The PDK used here is ASAP7 with modified .lib files: the timing, capacitance and power values were changed, while the .lef, .gds and wire RC files are unchanged. All results below are for the modified .lib, and differ from what the original PDK gives.

--- src/rtl/mem_access_pkg.sv ---
// Shared types and constants for the multicycle-CPU memory access stage.
package mem_access_pkg;

    typedef enum logic [1:0] {
        IDLE    = 2'd0,
        RD_WAIT = 2'd1,
        WR_WAIT = 2'd2,
        DONE    = 2'd3
    } mau_state_t;

    localparam int unsigned LAT_W = 3;

    // Instruction register field bit positions
    localparam int unsigned OP_HI    = 31;
    localparam int unsigned OP_LO    = 26;
    localparam int unsigned RS_HI    = 25;
    localparam int unsigned RS_LO    = 21;
    localparam int unsigned RT_HI    = 20;
    localparam int unsigned RT_LO    = 16;
    localparam int unsigned RD_HI    = 15;
    localparam int unsigned RD_LO    = 11;
    localparam int unsigned FUNCT_HI = 5;
    localparam int unsigned FUNCT_LO = 0;
    localparam int unsigned IMM_HI   = 15;
    localparam int unsigned IMM_LO   = 0;

endpackage

--- src/rtl/mem_latency_counter.sv ---
// Loadable down-counter timing the memory latency; saturates at zero.
module mem_latency_counter
    import mem_access_pkg::*;
(
    input  logic             clock,
    input  logic             reset,
    input  logic             load_i,
    input  logic [LAT_W-1:0] load_val_i,
    input  logic             dec_i,
    output logic             zero_o
);

    logic [LAT_W-1:0] cnt_q;

    always_ff @(posedge clock or posedge reset) begin
        if (reset) begin
            cnt_q <= '0;
        end else if (load_i) begin
            cnt_q <= load_val_i;
        end else if (dec_i && (cnt_q != '0)) begin
            cnt_q <= cnt_q - LAT_W'(1);
        end
    end

    assign zero_o = (cnt_q == '0);

endmodule

--- src/rtl/mem_access_unit.sv ---
// Sequences control-unit read/write pulses into fixed-latency memory
// transactions and captures read data into IR or MDR.
module mem_access_unit
    import mem_access_pkg::*;
#(
    parameter int unsigned READ_LATENCY  = 1,
    parameter int unsigned WRITE_LATENCY = 1
) (
    input  logic        clock,
    input  logic        reset,
    input  logic        req_read,
    input  logic        req_write,
    input  logic        IouD,
    input  logic        load_ir,
    input  logic [31:0] pc_in,
    input  logic [31:0] alu_out_in,
    input  logic [31:0] wdata_in,
    output logic [31:0] mem_addr,
    output logic        mem_rd,
    output logic        mem_wr,
    output logic [31:0] mem_wdata,
    input  logic [31:0] mem_rdata,
    output logic [31:0] ir_out,
    output logic [5:0]  OPcode,
    output logic [4:0]  rs,
    output logic [4:0]  rt,
    output logic [4:0]  rd,
    output logic [5:0]  funct,
    output logic [15:0] imm16,
    output logic [31:0] mdr_out,
    output logic        busy,
    output logic        done,
    output logic        misaligned,
    output logic        proto_err
);

    mau_state_t       state_q, state_d;
    logic [31:0]      mem_addr_q, mem_addr_d;
    logic [31:0]      mem_wdata_q, mem_wdata_d;
    logic             mem_rd_q, mem_rd_d;
    logic             mem_wr_q, mem_wr_d;
    logic             tgt_ir_q, tgt_ir_d;
    logic [31:0]      ir_q, ir_d;
    logic [31:0]      mdr_q, mdr_d;
    logic             misaligned_q, misaligned_d;
    logic             proto_err_q, proto_err_d;
    logic             cnt_load, cnt_dec, cnt_zero;
    logic [LAT_W-1:0] cnt_val;
    logic [31:0]      sel_addr;

    assign sel_addr = IouD ? alu_out_in : pc_in;

    mem_latency_counter u_lat_cnt (
        .clock      (clock),
        .reset      (reset),
        .load_i     (cnt_load),
        .load_val_i (cnt_val),
        .dec_i      (cnt_dec),
        .zero_o     (cnt_zero)
    );

    always_ff @(posedge clock or posedge reset) begin
        if (reset) begin
            state_q      <= IDLE;
            mem_addr_q   <= '0;
            mem_wdata_q  <= '0;
            mem_rd_q     <= 1'b0;
            mem_wr_q     <= 1'b0;
            tgt_ir_q     <= 1'b0;
            ir_q         <= '0;
            mdr_q        <= '0;
            misaligned_q <= 1'b0;
            proto_err_q  <= 1'b0;
        end else begin
            state_q      <= state_d;
            mem_addr_q   <= mem_addr_d;
            mem_wdata_q  <= mem_wdata_d;
            mem_rd_q     <= mem_rd_d;
            mem_wr_q     <= mem_wr_d;
            tgt_ir_q     <= tgt_ir_d;
            ir_q         <= ir_d;
            mdr_q        <= mdr_d;
            misaligned_q <= misaligned_d;
            proto_err_q  <= proto_err_d;
        end
    end

    // DONE accepts new requests exactly like IDLE so reads can run back-to-back
    always_comb begin
        state_d      = state_q;
        mem_addr_d   = mem_addr_q;
        mem_wdata_d  = mem_wdata_q;
        mem_rd_d     = 1'b0;
        mem_wr_d     = 1'b0;
        tgt_ir_d     = tgt_ir_q;
        ir_d         = ir_q;
        mdr_d        = mdr_q;
        misaligned_d = 1'b0;
        proto_err_d  = proto_err_q;
        cnt_load     = 1'b0;
        cnt_val      = '0;
        cnt_dec      = 1'b0;

        case (state_q)
            IDLE, DONE: begin
                state_d = IDLE;
                if (req_read && req_write) begin
                    proto_err_d = 1'b1;
                end else if (req_read || req_write) begin
                    if (sel_addr[1:0] != 2'b00) begin
                        misaligned_d = 1'b1;
                    end else begin
                        mem_addr_d = sel_addr;
                        tgt_ir_d   = load_ir;
                        cnt_load   = 1'b1;
                        if (req_read) begin
                            mem_rd_d = 1'b1;
                            cnt_val  = LAT_W'(READ_LATENCY);
                            state_d  = RD_WAIT;
                        end else begin
                            mem_wr_d    = 1'b1;
                            mem_wdata_d = wdata_in;
                            cnt_val     = LAT_W'(WRITE_LATENCY);
                            state_d     = WR_WAIT;
                        end
                    end
                end
            end
            RD_WAIT, WR_WAIT: begin
                if (req_read || req_write) begin
                    proto_err_d = 1'b1;
                end
                if (cnt_zero) begin
                    state_d = DONE;
                    if (state_q == RD_WAIT) begin
                        if (tgt_ir_q) begin
                            ir_d = mem_rdata;
                        end else begin
                            mdr_d = mem_rdata;
                        end
                    end
                end else begin
                    cnt_dec = 1'b1;
                end
            end
            default: state_d = IDLE;
        endcase
    end

    assign mem_addr   = mem_addr_q;
    assign mem_wdata  = mem_wdata_q;
    assign mem_rd     = mem_rd_q;
    assign mem_wr     = mem_wr_q;
    assign ir_out     = ir_q;
    assign mdr_out    = mdr_q;
    assign misaligned = misaligned_q;
    assign proto_err  = proto_err_q;
    assign busy       = (state_q == RD_WAIT) || (state_q == WR_WAIT);
    assign done       = (state_q == DONE);

    assign OPcode = ir_q[OP_HI:OP_LO];
    assign rs     = ir_q[RS_HI:RS_LO];
    assign rt     = ir_q[RT_HI:RT_LO];
    assign rd     = ir_q[RD_HI:RD_LO];
    assign funct  = ir_q[FUNCT_HI:FUNCT_LO];
    assign imm16  = ir_q[IMM_HI:IMM_LO];

endmodule

--- config.mk ---
export PLATFORM = asap7
export DESIGN_NAME = mem_access_unit
export DESIGN_NICKNAME = d
export VERILOG_FILES = /design/src/rtl/mem_access_pkg.sv /design/src/rtl/mem_latency_counter.sv /design/src/rtl/mem_access_unit.sv
export SDC_FILE = /design/constraint.sdc
export NUM_CORES = 1
export LEC_CHECK = 0
export ABC_CLOCK_PERIOD_IN_PS = 430
export BC_NLDM_LIB_FILES = /design/modified/asap7sc7p5t_AO_RVT_FF_nldm_211120.lib /design/modified/asap7sc7p5t_INVBUF_RVT_FF_nldm_220122.lib /design/modified/asap7sc7p5t_OA_RVT_FF_nldm_211120.lib /design/modified/asap7sc7p5t_SIMPLE_RVT_FF_nldm_211120.lib /design/modified/asap7sc7p5t_SEQ_RVT_FF_nldm_220123.lib
export BUFFER_PORTS_ARGS = -buffer_cell BUFx2_ASAP7_75t_R
export CORE_MARGIN = 1.2
export CORE_UTILIZATION = 30
export CORNER = BC
export DETAILED_ROUTE_END_ITERATION = 8
export MAX_ROUTING_LAYER = M5
export PLACE_DENSITY = 0.59
export SLEW_MARGIN = 20
export SYNTH_ARGS = -nofsm -noshare
export SYNTH_HDL_FRONTEND = slang
export SYNTH_SLANG_ARGS = --single-unit
--- constraint.sdc ---
# times in ps, capacitances in fF
create_clock -name clock -period 430 [get_ports clock]
set_clock_uncertainty 20 [all_clocks]
set_input_delay 64.5 -clock clock [delete_from_list [all_inputs] [get_ports clock]]
set_output_delay 64.5 -clock clock [all_outputs]
set_load 1 [all_outputs]
--- asap7_excerpts/config.mk ---
# Excerpt of asap7/config.mk
# The design's config.mk overrides what is set with ?=.
export DONT_USE_CELLS          = *x1p*_ASAP7* *xp*_ASAP7*
export DONT_USE_CELLS          += SDF* ICG*
export IO_PLACER_H             ?= M4
export IO_PLACER_V             ?= M5
export PLACE_DENSITY ?= 0.60
export MIN_ROUTING_LAYER       ?= M2
export MIN_CLK_ROUTING_LAYER   ?= M4
export MAX_ROUTING_LAYER       ?= M7
--- asap7_excerpts/tech.lef ---
# Excerpt of asap7/lef/asap7_tech_1x_201209.lef
LAYER M1
  TYPE ROUTING ;
  DIRECTION VERTICAL ;
  PITCH 0.036 ;
  WIDTH 0.018 ;
END M1
LAYER M2
  TYPE ROUTING ;
  DIRECTION HORIZONTAL ;
  WIDTH 0.018 ;
  PITCH 0.045 0.036 ;
END M2
LAYER M3
  TYPE ROUTING ;
  DIRECTION VERTICAL ;
  PITCH 0.036 ;
  WIDTH 0.018 ;
END M3
LAYER M4
  TYPE ROUTING ;
  DIRECTION HORIZONTAL ;
  PITCH 0.048 ;
  WIDTH 0.024 ;
END M4
LAYER M5
  TYPE ROUTING ;
  DIRECTION VERTICAL ;
  PITCH 0.048 ;
  WIDTH 0.024 ;
END M5
LAYER M6
  TYPE ROUTING ;
  DIRECTION HORIZONTAL ;
  PITCH 0.064 ;
  WIDTH 0.032 ;
END M6
LAYER M7
  TYPE ROUTING ;
  DIRECTION VERTICAL ;
  PITCH 0.064 ;
  WIDTH 0.032 ;
  TYPE ROUTING ;
  DIRECTION VERTICAL ;
END M7
# Excerpt of asap7/lef/asap7sc7p5t_28_R_1x_220121a.lef
SITE asap7sc7p5t
  CLASS CORE ;
  SIZE 0.054 BY 0.270 ;
END asap7sc7p5t
--- asap7_excerpts/setRC.tcl ---
# Excerpt of asap7/setRC.tcl
# Resistance in kohm and capacitance in fF, per um of wire. Final timing uses extracted values instead.
set_layer_rc -layer M2 -resistance 4.62311E-02 -capacitance 1.84542E-01
set_layer_rc -layer M3 -resistance 3.63251E-02 -capacitance 1.53955E-01
set_layer_rc -layer M4 -resistance 2.03083E-02 -capacitance 1.89434E-01
set_layer_rc -layer M5 -resistance 1.93005E-02 -capacitance 1.71593E-01
set_layer_rc -layer M6 -resistance 1.18619E-02 -capacitance 1.76146E-01
set_layer_rc -layer M7 -resistance 1.25311E-02 -capacitance 1.47030E-01
set_wire_rc -signal -resistance 3.23151E-02 -capacitance 1.73323E-01
set_wire_rc -clock -resistance 5.13971E-02 -capacitance 1.44549E-01
--- asap7_excerpts/modified/cells.lib ---
/* modified .lib: these are not the original PDK's values */
/* Excerpt of the modified library that the flow read. Cells: for some kinds of gate, the type with
   the most instances after synthesis of the first run. Some cells of the worst setup path after
   layout of the first run are included. Delay tables are given for some arcs of that path, cut to
   the rows and columns near its slews and loads. The other tables are samples, cut to their first
   index points. Units and nominal conditions, the same in each file, are given once. Other cells,
   attributes and tables are omitted. */
/* /design/modified/asap7sc7p5t_AO_RVT_FF_nldm_211120.lib (modified) */
library (asap7sc7p5t_AO_RVT_FF_nldm_211120) {
  delay_model : table_lookup;
  capacitive_load_unit (1,ff);
  leakage_power_unit : "1pW";
  time_unit : "1ps";
  voltage_unit : "1V";
  nom_voltage : 0.77;
  lu_table_template (delay_template_7x7_x1) {
    variable_1 : input_net_transition;
    variable_2 : total_output_net_capacitance;
  }
  cell (AOI21x1_ASAP7_75t_R) {
    area : 0.11664;
    leakage_power () {
      value : 75.1371;
    }
    pin (Y) {
      direction : output;
      function : "(!A1 * !B) + (!A2 * !B)";
      max_capacitance : 23.04;
      timing () {
        related_pin : "A1";
        timing_sense : negative_unate;
        timing_type : combinational;
        cell_rise (delay_template_7x7_x1) {
          index_1 ("5, 10, 20");
          index_2 ("0.36, 0.72, 1.44");
          values ( \
            "6.38591, 7.49468, 9.60726", \
            "7.39193, 8.62454, 10.7737", \
            "8.76834, 10.1876, 12.7216" \
          );
        }
      }
    }
    pin (A1) {
      direction : input;
      capacitance : 1.1902;
      rise_capacitance : 1.17435;
      fall_capacitance : 1.1902;
    }
    pin (A2) {
      direction : input;
      capacitance : 1.04618;
      rise_capacitance : 1.04529;
      fall_capacitance : 1.04618;
    }
    pin (B) {
      direction : input;
      capacitance : 1.19196;
      rise_capacitance : 1.19196;
      fall_capacitance : 1.18956;
    }
  }
}
/* /design/modified/asap7sc7p5t_INVBUF_RVT_FF_nldm_220122.lib (modified) */
library (asap7sc7p5t_INVBUF_RVT_FF_nldm_211120) {
  lu_table_template (delay_template_7x7_x1) {
    variable_1 : input_net_transition;
    variable_2 : total_output_net_capacitance;
  }
  cell (BUFx2_ASAP7_75t_R) {
    area : 0.0729;
    leakage_power () {
      value : 116.551;
    }
    pin (Y) {
      direction : output;
      function : "A";
      max_capacitance : 92.16;
      timing () {
        related_pin : "A";
        timing_sense : positive_unate;
        timing_type : combinational;
        cell_rise (delay_template_7x7_x1) {
          index_1 ("5, 10, 20");
          index_2 ("1.44, 2.88, 5.76");
          values ( \
            "12.9613, 15.2973, 19.4394", \
            "14.5188, 16.8487, 20.9934", \
            "17.2788, 19.5942, 23.7283" \
          );
        }
      }
    }
    pin (A) {
      direction : input;
      capacitance : 0.525108;
      rise_capacitance : 0.525108;
      fall_capacitance : 0.524802;
    }
  }
  cell (INVx1_ASAP7_75t_R) {
    area : 0.04374;
    leakage_power () {
      value : 25.4406;
    }
    pin (Y) {
      direction : output;
      function : "!A";
      max_capacitance : 46.08;
    }
    pin (A) {
      direction : input;
      capacitance : 0.704227;
      rise_capacitance : 0.704188;
      fall_capacitance : 0.704227;
    }
  }
  cell (INVx3_ASAP7_75t_R) {
    area : 0.0729;
    pin (Y) {
      direction : output;
      function : "!A";
      max_capacitance : 92.16;
      timing () {
        related_pin : "A";
        timing_sense : negative_unate;
        timing_type : combinational;
        cell_fall (delay_template_7x7_x1) {
          index_1 ("20, 40");
          index_2 ("1.44, 2.88");
          values ( \
            "6.66456, 9.06073", \
            "8.26914, 11.4143" \
          );
        }
      }
    }
    pin (A) {
      direction : input;
      capacitance : 2.01823;
      rise_capacitance : 2.01743;
      fall_capacitance : 2.01823;
    }
  }
}
/* /design/modified/asap7sc7p5t_OA_RVT_FF_nldm_211120.lib (modified) */
library (asap7sc7p5t_OA_RVT_FF_nldm_211120) {
  lu_table_template (delay_template_7x7_x1) {
    variable_1 : input_net_transition;
    variable_2 : total_output_net_capacitance;
  }
  power_lut_template (power_template_7x7_x1) {
    variable_1 : input_transition_time;
    variable_2 : total_output_net_capacitance;
  }
  cell (OA21x2_ASAP7_75t_R) {
    area : 0.10206;
    leakage_power () {
      value : 99.4501;
    }
    pin (Y) {
      direction : output;
      function : "(A1 * B) + (A2 * B)";
      max_capacitance : 92.16;
      timing () {
        related_pin : "A2";
        timing_sense : positive_unate;
        timing_type : combinational;
        cell_rise (delay_template_7x7_x1) {
          index_1 ("40, 80, 160, 320");
          index_2 ("1.44, 2.88");
          values ( \
            "25.8144, 28.7248", \
            "31.3476, 34.306", \
            "38.2183, 41.4385", \
            "46.4762, 50.0865" \
          );
        }
      }
      internal_power () {
        related_pin : "B";
        when : "(!A1 * A2)";
        rise_power (power_template_7x7_x1) {
          index_1 ("5, 10");
          index_2 ("1.44, 2.88, 5.76");
          values ( \
            "0.205623, 0.215139, 0.225743", \
            "0.200036, 0.20892, 0.220087" \
          );
        }
      }
    }
    pin (A1) {
      direction : input;
      capacitance : 0.469951;
      rise_capacitance : 0.463691;
      fall_capacitance : 0.469951;
    }
    pin (A2) {
      direction : input;
      capacitance : 0.492852;
      rise_capacitance : 0.492852;
      fall_capacitance : 0.4928;
    }
    pin (B) {
      direction : input;
      capacitance : 0.483604;
      rise_capacitance : 0.483604;
      fall_capacitance : 0.478232;
    }
  }
}
/* /design/modified/asap7sc7p5t_SIMPLE_RVT_FF_nldm_211120.lib (modified) */
library (asap7sc7p5t_SIMPLE_RVT_FF_nldm_250407) {
  lu_table_template (delay_template_7x7) {
    variable_1 : input_net_transition;
    variable_2 : total_output_net_capacitance;
  }
  power_lut_template (power_template_7x7) {
    variable_1 : input_transition_time;
    variable_2 : total_output_net_capacitance;
  }
  cell (AND4x1_ASAP7_75t_R) {
    area : 0.10206;
    cell_leakage_power : 63.283;
    leakage_power () {
      value : 63.283;
    }
    pin (Y) {
      direction : output;
      function : "(A * B * C * D)";
      max_capacitance : 46.08;
      timing () {
        related_pin : "A";
        timing_sense : positive_unate;
        timing_type : combinational;
        cell_rise (delay_template_7x7) {
          index_1 ("5, 10, 20");
          index_2 ("0.72, 1.44, 2.88");
          values ( \
            "18.844, 21.7004, 26.4954", \
            "19.99, 22.8451, 27.6281", \
            "22.5553, 25.3975, 30.166" \
          );
        }
      }
    }
    pin (A) {
      direction : input;
      capacitance : 0.565527;
      rise_capacitance : 0.564494;
      fall_capacitance : 0.565527;
    }
    pin (B) {
      direction : input;
      capacitance : 0.527919;
      rise_capacitance : 0.527919;
      fall_capacitance : 0.518852;
    }
    pin (C) {
      direction : input;
      capacitance : 0.526415;
      rise_capacitance : 0.526415;
      fall_capacitance : 0.516544;
    }
    pin (D) {
      direction : input;
      capacitance : 0.541848;
      rise_capacitance : 0.541848;
      fall_capacitance : 0.531349;
    }
  }
  cell (MAJx2_ASAP7_75t_R) {
    area : 0.13122;
    cell_leakage_power : 103.259;
    leakage_power () {
      value : 103.259;
    }
    pin (Y) {
      direction : output;
      function : "(A * B) + (A * C) + (B * C)";
      max_capacitance : 92.16;
      timing () {
        related_pin : "A";
        timing_sense : positive_unate;
        timing_type : combinational;
        cell_rise (delay_template_7x7) {
          index_1 ("5, 10, 20");
          index_2 ("1.44, 2.88, 5.76");
          values ( \
            "23.9465, 27.6513, 33.9892", \
            "26.0277, 29.7268, 36.0493", \
            "30.1447, 33.8328, 40.1405" \
          );
        }
      }
    }
    pin (A) {
      direction : input;
      capacitance : 0.534672;
      rise_capacitance : 0.534672;
      fall_capacitance : 0.534424;
    }
    pin (B) {
      direction : input;
      capacitance : 1.01307;
      rise_capacitance : 1.00412;
      fall_capacitance : 1.01307;
    }
    pin (C) {
      direction : input;
      capacitance : 0.872419;
      rise_capacitance : 0.870353;
      fall_capacitance : 0.872419;
    }
  }
  cell (NAND2x1_ASAP7_75t_R) {
    area : 0.08748;
    cell_leakage_power : 75.9437;
    leakage_power () {
      value : 75.9437;
    }
    pin (Y) {
      direction : output;
      function : "(!A) + (!B)";
      max_capacitance : 46.08;
      timing () {
        related_pin : "A";
        timing_sense : negative_unate;
        timing_type : combinational;
        cell_rise (delay_template_7x7) {
          index_1 ("5, 10");
          index_2 ("0.72, 1.44, 2.88");
          values ( \
            "6.82435, 8.58634, 12.0114", \
            "8.2667, 10.0392, 13.4876" \
          );
        }
      }
      internal_power () {
        related_pin : "B";
        rise_power (power_template_7x7) {
          index_1 ("5, 10, 20");
          index_2 ("0.72, 1.44, 2.88");
          values ( \
            "0.209784, 0.229361, 0.247274", \
            "0.191335, 0.208321, 0.228077", \
            "0.184813, 0.194974, 0.208607" \
          );
        }
      }
    }
    pin (A) {
      direction : input;
      capacitance : 1.10056;
      rise_capacitance : 1.10056;
      fall_capacitance : 1.06622;
    }
    pin (B) {
      direction : input;
      capacitance : 1.10216;
      rise_capacitance : 1.10052;
      fall_capacitance : 1.10216;
    }
  }
  cell (NOR2x1_ASAP7_75t_R) {
    area : 0.08748;
    cell_leakage_power : 52.7538;
    leakage_power () {
      value : 52.7538;
    }
    pin (Y) {
      direction : output;
      function : "(!A * !B)";
      max_capacitance : 46.08;
    }
    pin (A) {
      direction : input;
      capacitance : 1.22017;
      rise_capacitance : 1.17908;
      fall_capacitance : 1.22017;
    }
    pin (B) {
      direction : input;
      capacitance : 1.23669;
      rise_capacitance : 1.23669;
      fall_capacitance : 1.2345;
    }
  }
  cell (NOR2x2_ASAP7_75t_R) {
    area : 0.1458;
    pin (Y) {
      direction : output;
      function : "(!A * !B)";
      max_capacitance : 92.16;
      timing () {
        related_pin : "B";
        timing_sense : negative_unate;
        timing_type : combinational;
        cell_rise (delay_template_7x7) {
          index_1 ("80, 160, 320");
          index_2 ("11.52, 23.04, 46.08");
          values ( \
            "47.9379, 70.5516, 107.491", \
            "62.2631, 92.07, 137.739", \
            "81.0363, 120.227, 180.544" \
          );
        }
      }
    }
    pin (A) {
      direction : input;
      capacitance : 2.36131;
      rise_capacitance : 2.28343;
      fall_capacitance : 2.36131;
    }
    pin (B) {
      direction : input;
      capacitance : 2.49377;
      rise_capacitance : 2.49377;
      fall_capacitance : 2.48904;
    }
  }
  cell (OR3x1_ASAP7_75t_R) {
    area : 0.08748;
    cell_leakage_power : 74.2628;
    leakage_power () {
      value : 74.2628;
    }
    pin (Y) {
      direction : output;
      function : "(A) + (B) + (C)";
      max_capacitance : 46.08;
    }
    pin (A) {
      direction : input;
      capacitance : 0.666769;
      rise_capacitance : 0.666769;
      fall_capacitance : 0.665516;
    }
    pin (B) {
      direction : input;
      capacitance : 0.625451;
      rise_capacitance : 0.613489;
      fall_capacitance : 0.625451;
    }
    pin (C) {
      direction : input;
      capacitance : 0.659193;
      rise_capacitance : 0.645826;
      fall_capacitance : 0.659193;
    }
  }
  cell (OR3x2_ASAP7_75t_R) {
    area : 0.10206;
    pin (Y) {
      direction : output;
      function : "(A) + (B) + (C)";
      max_capacitance : 92.16;
      timing () {
        related_pin : "C";
        timing_sense : positive_unate;
        timing_type : combinational;
        cell_fall (delay_template_7x7) {
          index_1 ("5, 10, 20");
          index_2 ("11.52, 23.04, 46.08, 92.16");
          values ( \
            "36.7991, 49.8297, 74.7325, 124.069", \
            "37.6184, 50.663, 75.5728, 124.904", \
            "39.1758, 52.2333, 77.1469, 126.488" \
          );
        }
      }
    }
    pin (A) {
      direction : input;
      capacitance : 0.667662;
      rise_capacitance : 0.667662;
      fall_capacitance : 0.666607;
    }
    pin (B) {
      direction : input;
      capacitance : 0.625397;
      rise_capacitance : 0.613318;
      fall_capacitance : 0.625397;
    }
    pin (C) {
      direction : input;
      capacitance : 0.656276;
      rise_capacitance : 0.642975;
      fall_capacitance : 0.656276;
    }
  }
  cell (TIEHIx1_ASAP7_75t_R) {
    area : 0.04374;
    cell_leakage_power : 0.56215;
    leakage_power () {
      value : 0.56215;
    }
    pin (H) {
      direction : output;
      function : "1";
    }
  }
  cell (XNOR2x2_ASAP7_75t_R) {
    area : 0.16038;
    cell_leakage_power : 128.123;
    leakage_power () {
      value : 128.123;
    }
    pin (Y) {
      direction : output;
      function : "(A * B) + (!A * !B)";
      max_capacitance : 92.16;
      timing () {
        related_pin : "A";
        timing_sense : non_unate;
        timing_type : combinational;
        cell_rise (delay_template_7x7) {
          index_1 ("20, 40");
          index_2 ("2.88, 5.76, 11.52, 23.04");
          values ( \
            "28.8011, 33.286, 41.7973, 58.5666", \
            "32.002, 36.4851, 45.0021, 61.7726" \
          );
        }
      }
    }
    pin (A) {
      direction : input;
      capacitance : 0.85497;
      rise_capacitance : 0.849906;
      fall_capacitance : 0.85497;
    }
    pin (B) {
      direction : input;
      capacitance : 0.801329;
      rise_capacitance : 0.801329;
      fall_capacitance : 0.725391;
    }
  }
}
/* /design/modified/asap7sc7p5t_SEQ_RVT_FF_nldm_220123.lib (modified) */
library (asap7sc7p5t_SEQ_RVT_FF_nldm_220123) {
  lu_table_template (delay_template_7x7) {
    variable_1 : input_net_transition;
    variable_2 : total_output_net_capacitance;
  }
  power_lut_template (passive_power_template_7x1) {
    variable_1 : input_transition_time;
  }
  cell (DFFASRHQNx1_ASAP7_75t_R) {
    area : 0.37908;
    leakage_power () {
      value : 236.432;
    }
    pin (QN) {
      direction : output;
      function : "IQN";
      max_capacitance : 46.08;
      timing () {
        related_pin : "CLK";
        timing_sense : non_unate;
        timing_type : rising_edge;
        cell_rise (delay_template_7x7) {
          index_1 ("10, 20");
          index_2 ("1.44, 2.88, 5.76, 11.52");
          values ( \
            "37.8009, 43.0501, 51.7585, 66.6085", \
            "40.2383, 45.487, 54.1981, 69.0425" \
          );
        }
      }
    }
    pin (CLK) {
      direction : input;
      capacitance : 0.472963;
      rise_capacitance : 0.472963;
      fall_capacitance : 0.472781;
      internal_power () {
        when : "(!D * !RESETN * !SETN * !QN)";
        rise_power (passive_power_template_7x1) {
          index_1 ("5, 10");
          values ( \
            "0.257565, 0.253838" \
          );
        }
      }
    }
    pin (D) {
      direction : input;
      capacitance : 0.586023;
      rise_capacitance : 0.586023;
      fall_capacitance : 0.58328;
    }
    pin (RESETN) {
      direction : input;
      capacitance : 0.754734;
      rise_capacitance : 0.754734;
      fall_capacitance : 0.752285;
    }
    pin (SETN) {
      direction : input;
      capacitance : 1.09459;
      rise_capacitance : 1.09238;
      fall_capacitance : 1.09459;
    }
    ff (IQN,IQNN) {
      clear : "!SETN";
      clocked_on : "CLK";
      next_state : "!D";
      preset : "!RESETN";
    }
  }
}
(results with the modified .lib)
# After elaboration in Yosys (flattened, before gate mapping)
# Index checks and enable logic that the tools add are counted.
# totals
wordCells	74
input_bits	134
regBits	138
output_inout_bits	177
# classes
bitwise	4
n_eq_ne	6
mux	36
add_sub_neg	1
n_reduce_logical	16
# op_table
op	count
$mux 32	1
$mux 1	26
$reduce_and 4->1	3
$mux 2	5
$mux 3	2
$ne 2x2->1 const B	3
$reduce_and 5->1	1
$eq 2x2->1 const B	2
$not 1->1	4
$pmux 2 s2	1
$reduce_bool 2->1	2
$reduce_or 2->1	2
$logic_not 3->1	1
$reduce_bool 3->1	1
$sub 3x1->3 const B	1
$eq 2x1->1 const B	1
$logic_and 1x1->1	2
$logic_not 2->1	1
$logic_or 1x1->1	2
$pmux 1 s2	1
$reduce_and 2->1	1

# Depth between registers and ports, before layout
# Gate-level depths: netlist of the first run.
# depth
ltp_word	7
mapped_depth	7
mapped_depth_nobuf	5

# Modules after synthesis
# Synthesis of the first run repeated with hierarchy kept, for this count alone.
# hier_totals
cells_unflattened	723
hier_area_um2	99.581
# by_module_without_submodules
module	cells_each	n_inst	area_per_inst_um2	seq_area_each_um2
mem_access_unit	704	1	97.015	51.176
mem_latency_counter	19	1	2.566	1.137

# Worst setup path after synthesis of the first run
# No wires, ideal clock.
# synth_path
path_type	input port to flip-flop
start	input IouD
end	register u_lat_cnt.cnt_q[2]
setup_slack_ps	203.8
t_required_ps	396.9
stages	7
arrival_ps	193.1
path_buffers	3
setup_ps	13.1
cell_sequence	BUFx2 NOR3x1 AO21x1 BUFx2 NAND2x1 OA211x2 BUFx2
# synth_between
elab_chain_len	7
elab_cells_between_ends	8
cone_classes	mux (6); reduce/logical (2)
# synth_rtl
item	line	text
start, declared	mem_access_unit.sv:13	input logic IouD,
$mux 32 (*)	mem_access_unit.sv:51	assign sel_addr = IouD ? alu_out_in : pc_in;
$reduce_bool 2->1 (*)	mem_access_unit.sv:110	if (sel_addr[1:0] != 2'b00) begin
$mux 1 (*)	mem_access_unit.sv:110	
$mux 1 (*)	mem_access_unit.sv:109	end else if (req_read || req_write) begin
$mux 1 (*)	mem_access_unit.sv:107	if (req_read && req_write) begin
$mux 1 (*)	mem_access_unit.sv:104	case (state_q)
$mux 3 or $reduce_bool 2->1 (tied branches)	-	
end signal, assigned	mem_latency_counter.sv:19	cnt_q <= load_val_i;
end signal, assigned	mem_latency_counter.sv:21	cnt_q <= cnt_q - LAT_W'(1);
end, declared	mem_latency_counter.sv:13	logic [LAT_W-1:0] cnt_q;
# Mark *: on every way between the ends. The rest lies on a longest branch, timed or not.
# A chain may end at the register's enable or synchronous reset.

# Worst setup path after layout of the first run
# layout_path
start	register state_q[0]
end	register mem_wdata_q[8] (netlist: mem_wdata[8])
# layout_between
elab_chain_len	3
elab_cells_between_ends	4
cone_classes	eq/ne (1); reduce/logical (3)
# layout_rtl
item	line	text
start, declared	mem_access_unit.sv:37	mau_state_t state_q, state_d;
start signal, assigned	mem_access_unit.sv:75	state_q <= state_d;
$eq 2x2->1 or $logic_not 2->1 (tied branches)	mem_access_unit.sv:104	
$reduce_or 2->1 (*)	mem_access_unit.sv:104	
$reduce_and 5->1 (no line) (*)	-	
end signal, assigned	mem_access_unit.sv:77	mem_wdata_q <= mem_wdata_d;
end, declared	mem_access_unit.sv:39	logic [31:0] mem_wdata_q, mem_wdata_d;
# Marks and branches as above.

# The excerpt's cells in the synthesized netlist of the first run
# synth_cells_by_type
cell	count	area_um2
INVx1	141	6.167
DFFASRHQNx1	138	52.313
NAND2x1	128	11.197
OA21x2	97	9.900
BUFx2	83	6.051
OR3x1	34	2.974
AOI21x1	32	3.732
AND4x1	32	3.266
NOR2x1	3	0.262
XNOR2x2	1	0.160
NOR2x2	1	0.146
MAJx2	1	0.131
OR3x2	1	0.102
INVx3	1	0.073
TIEHIx1	1	0.044
other types (12)	21	2.231
total	715	98.750

# Cell delays on the worst setup path of the routed design of the first run
# Loads are pin plus wire capacitance. Wire resistance can move a delay away from a plain table lookup.
# layout_path_start
path_type	flip-flop to flip-flop
launch_clk_at_ps	60.5
# layout_arcs
cell	pins	edge_in_out	input_wire_delay_ps	input_transition_ps	load_fF	arc_delay_ps
DFFASRHQNx1	CLK to QN	rise to rise	0.0	11.4	5.68	51.6
XNOR2x2	A to Y	rise to rise	0.4	39.9	8.02	39.3
INVx3	A to Y	rise to fall	1.4	32.8	2.82	10.4
OR3x2	C to Y	fall to fall	0.1	13.0	28.81	51.4
NOR2x2	B to Y	fall to rise	7.7	82.5	22.53	64.4
OA21x2	A2 to Y	rise to rise	13.0	115.8	0.96	33.4
# layout_path_end
arrival_ps	333.6
t_required_ps	456.0
setup_slack_ps	122.5

(results with the modified .lib)
==> impl_metrics.py, run 1 <==
metrics = {
    "outcome": {
        "outcome": "finished, final reports clean",
    },
    "synthesis": {
        "synth_common_cells": "INVx1, DFFASRHQNx1, NAND2x1",
        "synthTopCellsByArea": "DFFASRHQNx1, NAND2x1, OA21x2",
        "ys_seq_area_frac": 0.530,
        "synth-seq-cells": 138,
        "yosysMostFrequentCell": "INVx1",
        "synth_cells": 715,
        "netlist-cell-type-count": 27,
        "yosysWarnings": 1,
        "synth_flop_cell": "DFFASRHQNx1",
        "yosysTopAreaCell": "DFFASRHQNx1",
        "synth_async_sr_flop_share": 1.00,
        "synth_area_per_cell_sq_um": 0.138,
        "synth_top_area_share": 0.530,
        "syn_area_sq_um": 98.8,
    },
    "placed_design": {
        "dpl.hpwl_um": 1880,
        "dp.cells": 1220,
        "placed_cell_area_sq_um": 126,
        "port_buffers": 310,
        "gp_congestion": 0.580,
    },
    "route": {
        "viasPerCell": 5.90,
        "ant_nets": 0,
        "drt-pass1-iter-count": 3,
        "drcViolationCount": 0,
        "drtIter0Drc": 187,
        "wl_per_cell_um": 1.94,
        "vias": 7585,
        "wl_um": 2490,
    },
    "global_route": {
        "globalRouteOverflowTotal": 0,
        "grtUsageTotal": 0.0939,
        "grt_first_pass_wirelength_um": 3950,
        "grt_max_degree": 65,
        "grt_pass1_vias": 7283,
    },
    "min_path": {
        "min_path_cells": 3,
        "hold_start": "req_write",
        "hp-class": "input port to register",
    },
    "final_layout": {
        "final_area_sq_um": 133,
        "fin_cells": 1286,
        "layout-drive-gt1-share": 0.433,
        "syn_to_final_growth_pct": 35.1,
        "n_antenna_cell": 0,
        "final_nets": 1275,
    },
    "clock_network": {
        "clock_latency_ps": 61,
        "path_clk_slew_ps": 12,
        "cts-buffers-inserted": 17,
        "cts_tree": "built",
        "clock_tree.root_cell": "BUFx4",
        "ctsHtreeMaxLevel": 4,
        "clock-sinks": 138,
        "post_cts_resized": 0,
        "clk_path_buf_depth": 2,
    },
    "critical_path": {
        "cp.required_ps": 456,
        "r2r_setup_slack_ps": 122,
        "r2r-end": "mem_wdata[8]",
        "critPathLaunchType": "register",
        "crit_arrival_ps": 334,
        "crit_end": "mem_wdata[8]",
        "end_kind": "register",
        "startpoint": "state_q[0]",
        "cp_max_fo": 34,
        "ff2ff_path_depth": 5,
        "r2r_start": "state_q[0]",
        "critPathKind": "register to register",
    },
    "floorplanning": {
        "dieWidth_um": 20.5,
        "die_h_um": 20.5,
        "boundaryPins": 311,
        "core_sq_um": 322,
        "initial_core_util": 0.306,
        "dieArea_sq_um": 422,
        "rows": 66,
    },
    "power_and_ir_drop": {
        "finalPower_mw": 2.59,
        "ir_drop_mv": 4.26,
        "powerDensity_mw_per_mm2": 19400,
        "p_leak_nw": 74.8,
    },
    "sta": {
        "rsz0062_at_grt": "no",
        "hold_viol_final": 0,
        "fin_crit_ps": 308,
        "final_max_slew_viol_count": 0,
        "finalSetupTns_ps": 0,
        "setup_violations": 0,
        "slew-limit-headroom": 0.455,
        "fmax_mhz": 3250,
        "period_share": 0.715,
        "tightestPinTransition_ps": 175,
    },
    "job": {
        "drv_cap": 0,
    },
}
## cell families after synthesis
group,count (synthesis),synth area share
buffers and inverters,227,0.126
AND/OR/NAND/NOR,209,0.192
flip-flops,138,0.530
AO/OA/AOI/OAI,137,0.147
XOR/XNOR,2,0.00325
adder cells (fa/ha/maj),1,0.00133
other,1,0.000443
## critical path: stages, from the launching register on
cell and delay (ps):
DFFASRHQNx1 52, XNOR2x2 39, INVx3 10, OR3x2 51
NOR2x2 64, OA21x2 33
## where the power goes
group,switching (mW),internal [mW]
clock,0.194,0.370
combinational,0.504,0.714
sequential,0.155,0.650
## repair_timing
| action | CTS | global route |
|---|---|---|
| hold buffers | 34 | 0 |
| hold endpoints to repair | 61 | 0 |
| setup buffers | 0 | 0 |
## metrics by stage
step | hold WS [ps] | utilization | setup WS (ps)
finish | 10.1 | 0.414 | 122
global route | 6.55 | 0.414 | 107
CTS | 7.21 | 0.414 | 124
detailed placement | 13.6 | 0.391 | 128
global placement | 13.6 | 0.391 | 131
floorplan | 12.1 | - | 75.2
## registers in the layout (all words and copies together) (netlist names)
signal / count
state_q: 2
mem_wdata: 32
u_lat_cnt.cnt_q: 3
tgt_ir_q: 1
proto_err: 1
misaligned: 1
mdr_out: 32
ir_out: 32
mem_rd: 1
mem_wr: 1
mem_addr: 32
## layout by cell type (no fill, tap or decap)
cell type,instances
OR4x2,2
AND4x1,32
INVx4,2
BUFx16f,1
INVx3,8
AOI21x1,32
AO32x1,1
NAND2x1,128
BUFx10,16
XNOR2x2,1
BUFx2,345
INVx1,140
MAJx2,1
NAND3x1,1
NOR2x1,3
INVx2,2
OA22x2,1
BUFx6f,2
BUFx4,1
NOR3x1,1
OA21x2,97
DFFASRHQNx1,138
AND2x2,5
OAI21x1,1
NOR2x2,1
OR3x2,1
OA211x2,1
BUFx4f,3
TIEHIx1,138
XOR2x2,1
AO21x1,4
BUFx3,9
OR3x1,34
AND3x1,1
## layout make-up
cell class,instances,area [sq um]
multi-input combinational,349,34.0
clock inverter,10,0.729
timing repair buffer,355,26.2
clock buffer,22,4.11
tap,132,3.85
fill,1665,189
sequential,138,52.3
inverter,142,6.27
tie,138,6.04
## metal layers
metal  wire, um  vias to the layer above  part of all wire  track usage
M7            0                        -                 0            -
M6            0                        0                 0            -
M5          111                        0             0.045       0.0239
M4          312                      135              0.13       0.0441
M3          988                      489              0.40        0.117
M2         1080                     4071              0.43        0.175
M1            -                     2890                 -            -
## worst min path at each step
stage          slack (ps)             to
5_1_grt                 7  mem_wdata[23]
3_5_place_dp           14      proto_err
3_3_place_gp           14      proto_err
6_report               10         mem_rd
2_1_floorplan          12      proto_err
4_1_cts                 7         mem_rd
No activity file was read; power rests on OpenSTA's default activity.
==> inputs of run 2 (changes only) <==
- ABC_CLOCK_PERIOD_IN_PS: 430 -> 260
- PLACE_DENSITY: 0.59 -> 0.61
- clock period: 430 -> 260 ps (I/O delays scaled with it)
(results with the modified .lib)
==> impl_metrics.py, run 2 (synthesis gave the netlist of run 1 again) <==
metrics = {
    "power_and_ir_drop": {
        "ir_drop_mv": 7.23,
        "finalPower_mw": 4.78,
        "p_leak_nw": 95.1,
        "powerDensity_mw_per_mm2": 30900,
    },
    "placed_design": {
        "port_buffers": 310,
        "dp.cells": 1233,
        "dpl.hpwl_um": 1940,
        "gp_congestion": 0.619,
    },
    "clock_network": {
        "clock-sinks": 138,
        "clock_tree.root_cell": "BUFx4",
        "ctsHtreeMaxLevel": 4,
        "clk_path_buf_depth": 2,
        "cts_setup_buffers": 0,
        "clock_latency_ps": 61,
        "cts_tree": "built",
        "path_clk_slew_ps": 12,
        "cts-buffers-inserted": 17,
    },
    "critical_path": {
        "crit_path_top_delay_cell": "DFFASRHQNx1",
        "critPathKind": "register to register",
        "end_kind": "register",
        "critPathLaunchType": "register",
        "cpPeakStageDelay_ps": 49,
        "path_cells": "XNOR2x2, AND2x2, BUFx3, AND4x1, BUFx2, AOI21x1, BUFx2",
        "worst_path_most_repeated_cell": "BUFx2",
        "cp_max_fo": 34,
        "cp.required_ps": 287,
        "crit_arrival_ps": 272,
    },
    "min_path": {
        "hp-class": "input port to register",
    },
    "route": {
        "wl_per_cell_um": 1.76,
        "vias": 8799,
        "ant_nets": 0,
        "drcViolationCount": 0,
        "drtIter0Drc": 105,
        "viasPerCell": 5.63,
        "drt-pass1-iter-count": 4,
        "wl_um": 2750,
    },
    "final_layout": {
        "fin_cells": 1563,
        "final_nets": 1552,
        "syn_to_final_growth_pct": 56.7,
        "layout-drive-gt1-share": 0.543,
        "layout_commonest_cell": "BUFx2",
        "n_antenna_cell": 0,
        "nFillCells": 1663,
        "layout_common_cells": "BUFx2, INVx1, DFFASRHQNx1, TIEHIx1, NAND2x1",
    },
    "global_route": {
        "globalRouteOverflowTotal": 0,
        "grtUsageTotal": 0.101,
        "grt_max_degree": 43,
        "grt_pass1_vias": 8257,
        "grt_first_pass_wirelength_um": 4300,
    },
    "sta": {
        "final_max_slew_viol_count": 0,
        "finalSetupTns_ps": 0,
        "setup_violations": 0,
        "period_share": 0.942,
        "slew-limit-headroom": 0.714,
        "fin_crit_ps": 245,
        "tightestPinTransition_ps": 91.5,
        "fmax_mhz": 4080,
        "rsz0062_at_grt": "no",
        "hold_viol_final": 0,
    },
    "floorplanning": {
        "dieArea_sq_um": 422,
        "initial_core_util": 0.306,
        "die_h_um": 20.5,
        "dieWidth_um": 20.5,
        "boundaryPins": 311,
        "rows": 66,
        "core_sq_um": 322,
    },
    "outcome": {
        "outcome": "finished, final reports clean",
    },
    "job": {
        "drv_cap": 0,
    },
}
run 2: cell types whose count changed in the layout (fill, tap and decap cells not counted):
cell and change:
INVx5 +1, BUFx4f -2, INVx3 -5, INVx2 +1, BUFx3 +6, INVx6 +1
BUFx2 +264, BUFx6f +7, BUFx16f +2, INVx4 +2
run 2: report_power, final:
part / switching (mW) / internal [mW] / total (mW)
clock network: 0.333 / 0.683 / 1.02
logic: 0.923 / 1.51 / 2.43
registers: 0.256 / 1.07 / 1.33
run 2: metrics by stage:
step | hold slack [ps] | worst slack [ps] | utilization | area, sq um
floorplan | 12.1 | 46.5 | - | 105
global placement | 13.4 | 37.8 | 0.396 | 128
detailed placement | 13.4 | 35.1 | 0.396 | 128
CTS | -11.3 | 16.3 | 0.470 | 152
global route | -0.268 | 9.34 | 0.480 | 155
finish | 2.35 | 15.0 | 0.480 | 155
run 2: what timing repair did:
| item | 4_1_cts | 5_1_grt |
|---|---|---|
| hold buffers | 255 | 43 |
| hold endpoints to repair | 149 | 16 |
| gates resized for setup | 0 | 0 |
run 2: worst max-delay path: cells and delay by family, from the launching register on:
family | cells | cell delay, ps
buffers and inverters | 3 | 55
DFF | 1 | 49
and+or+nand+nor | 2 | 43
xor gates and xnor gates | 1 | 42
AOI/OAI and AO/OA | 1 | 9
run 2: worst paths after layout:
| check | start | end | slack (ps) | depth (start not counted) |
|---|---|---|---|---|
| min | alu_out_in[8] | mem_addr[8] | 2 | 5 |
| max | state_q[1] | mem_addr[20] | 15 | 7 |
| min in group asynchronous | reset | mdr_out[1] | 10 | 5 |
| max reg2reg | state_q[1] | mem_addr[20] | 15 | 7 |
| min reg2reg | proto_err | proto_err | 13 | 1 |
| max in group asynchronous | reset | mem_wdata[0] | 178 | 5 |
run 2: metal layers:
layer  wire, um  vias to the layer above  part of all wire  GRT usage
M1            -                     3444                 -          -
M2         1080                     4612              0.39      0.177
M3         1210                      610              0.44      0.141
M4          345                      133              0.13     0.0420
M5          113                        0             0.041     0.0244
M6            0                        0                 0          -
M7            0                        -                 0          -
run 2: area by class of cell:
class	instances	area (sq um)	area share
inverter	142	6.27	0.0405
multi-input combinational	349	34.0	0.219
timing repair buffer	632	46.9	0.303
tap	132	3.85	0.0249
sequential	138	52.3	0.338
tie	138	6.04	0.0390
clock inverter	10	0.816	0.00528
clock buffer	22	4.52	0.0292
==> inputs of run 3 (changes only) <==
- CORE_UTILIZATION: 30 -> 40
- PLACE_DENSITY: 0.61 -> 0.75
- SLEW_MARGIN: 20 -> 10
(results with the modified .lib)
==> impl_metrics.py, run 3 (synthesis gave the netlist of run 1 again) <==
metrics = {
    "sta": {
        "rsz0062_at_grt": "no",
        "tightestPinTransition_ps": 105,
        "fin_crit_ps": 246,
        "setup_violations": 0,
        "setup_ws_ps": 14.3,
        "period_share": 0.945,
        "slew-limit-headroom": 0.673,
        "finalSetupTns_ps": 0,
        "final_max_slew_viol_count": 0,
        "hold_viol_final": 0,
        "fmax_mhz": 4070,
    },
    "floorplanning": {
        "initial_core_util": 0.410,
        "dieWidth_um": 18.1,
        "die_h_um": 18.1,
        "dieArea_sq_um": 328,
        "core_sq_um": 241,
        "rows": 57,
        "boundaryPins": 311,
    },
    "route": {
        "ant_nets": 0,
        "viasPerCell": 5.85,
        "drcViolationCount": 0,
        "drtIter0Drc": 164,
        "wl_per_cell_um": 1.80,
        "wl_um": 2670,
        "drt-pass1-iter-count": 4,
        "vias": 8711,
    },
    "clock_network": {
        "clock-sinks": 138,
        "clock_latency_ps": 60,
        "clk_path_buf_depth": 2,
        "clock_tree.root_cell": "BUFx4",
        "cts_tree": "built",
        "ctsHtreeMaxLevel": 4,
        "cts_setup_buffers": 0,
        "path_clk_slew_ps": 13,
        "cts-buffers-inserted": 17,
        "post_cts_resized": 0,
    },
    "power_and_ir_drop": {
        "p_sw_frac": 0.325,
        "powerDensity_mw_per_mm2": 30600,
        "finalPower_mw": 4.57,
        "p_leak_nw": 89.9,
        "clkPwrFrac": 0.212,
        "p_seq_frac": 0.292,
        "ir_drop_mv": 11.4,
        "intPower_mw": 3.08,
        "power.switching_mw": 1.49,
        "comb_power_share": 0.496,
    },
    "critical_path": {
        "ff2ff_path_depth": 5,
        "crit_path_top_delay_cell": "DFFASRHQNx1",
        "crit_end": "mem_wdata[2]",
        "end_kind": "register",
        "cpPeakStageDelay_ps": 48,
        "startpoint": "state_q[1]",
        "cp.required_ps": 285,
        "path_cells": "XNOR2x2, INVx3, OR3x2, NOR2x2, OA21x2",
        "cp_max_fo": 34,
        "critPathKind": "register to register",
        "r2r_start": "state_q[1]",
        "r2r-end": "mem_wdata[2]",
        "critPathLaunchType": "register",
        "crit_arrival_ps": 271,
        "r2r_setup_slack_ps": 14,
    },
    "global_route": {
        "grtUsageTotal": 0.127,
        "grt_pass1_vias": 8345,
        "globalRouteOverflowTotal": 0,
        "grt_first_pass_wirelength_um": 4160,
        "grt_max_degree": 39,
    },
    "final_layout": {
        "fin_cells": 1488,
        "n_antenna_cell": 0,
        "utilization": 0.620,
        "layout_common_cells": "BUFx2, INVx1, DFFASRHQNx1, TIEHIx1, NAND2x1",
        "final_nets": 1495,
        "syn_to_final_growth_pct": 51.3,
        "layout_commonest_cell": "BUFx2",
        "nFillCells": 1216,
        "layout-drive-gt1-share": 0.524,
    },
    "placed_design": {
        "dp.cells": 1209,
        "port_buffers": 310,
        "gp_congestion": 0.603,
        "post-place-ws_ps": 23.4,
        "dpl.hpwl_um": 1830,
    },
    "min_path": {
        "hp-class": "input port to register",
    },
    "outcome": {
        "outcome": "finished, final reports clean",
    },
    "job": {
        "drv_cap": 0,
    },
}
[run 3: cell types whose count changed in the layout (fill, tap and decap cells not counted)]
| cell | delta |
|---|---|
| INVx6 | -1 |
| INVx3 | +3 |
| INVx2 | -2 |
| BUFx16f | -1 |
| BUFx6f | -5 |
| BUFx3 | -1 |
| BUFx2 | -51 |
| INVx5 | +1 |
[run 3: layout make-up]
class,count,area [sq um],share of cell area
Clock inverter,11,0.904,0.00605
Clock buffer,21,4.20,0.0281
Inverter,142,6.27,0.0420
Tie cell,138,6.04,0.0404
Multi-Input combinational cell,349,34.0,0.227
Tap cell,114,3.32,0.0222
Timing Repair Buffer,575,42.4,0.284
Sequential cell,138,52.3,0.350
[run 3: worst max-delay path: cells and delay by family (launching register included)]
| family | cells | cell delay [ps] |
|---|---|---|
| flops | 1 | 48 |
| xor+xnor | 1 | 39 |
| compound gates | 1 | 32 |
| buf+inv | 1 | 10 |
| simple gates | 2 | 66 |
[run 3: timing repair]
action,4_1_cts,5_1_grt
setup endpoints to repair,0,0
hold endpoints to repair,165,13
hold buffers,236,11
[run 3: worst min path at each step]
stage / from / to / slack, ps / cells past startpoint
after floorplan: proto_err / proto_err / 12 / 1
after global placement: proto_err / proto_err / 13 / 1
after detailed placement: proto_err / proto_err / 13 / 1
after CTS: mem_rdata[2] / mdr_out[2] / 0.05 / 4
after global routing: mem_rdata[11] / mdr_out[11] / -0.4 / 4
final: alu_out_in[29] / mem_addr[29] / 1 / 5
[run 3: metrics by stage]
stage / instance area [sq um] / hold slack, ps
finish: 149 / 1.28
CTS: 149 / 0.0493
detailed placement: 126 / 13.2
global route: 149 / -0.419
global placement: 126 / 13.3
floorplan: 105 / 12.1
[run 3: power groups by stage]
stage / combinational, mW / sequential (mW) / clock, mW
after global placement: 2.02 / 1.34 / 0
after CTS: 2.26 / 1.33 / 0.979
after global routing: 2.38 / 1.36 / 1.00
final: 2.26 / 1.33 / 0.970
after floorplan: 1.32 / 1.32 / 0
after detailed placement: 2.04 / 1.34 / 0
[run 3: routing by layer]
| layer | routed length, um | share of wire | global-route usage |
|---|---|---|---|
| M2 | 934 | 0.35 | 0.221 |
| M3 | 1210 | 0.45 | 0.184 |
| M4 | 396 | 0.15 | 0.0488 |
| M5 | 125 | 0.047 | 0.0293 |
| M6 | 0 | 0 | - |
| M7 | 0 | 0 | - |
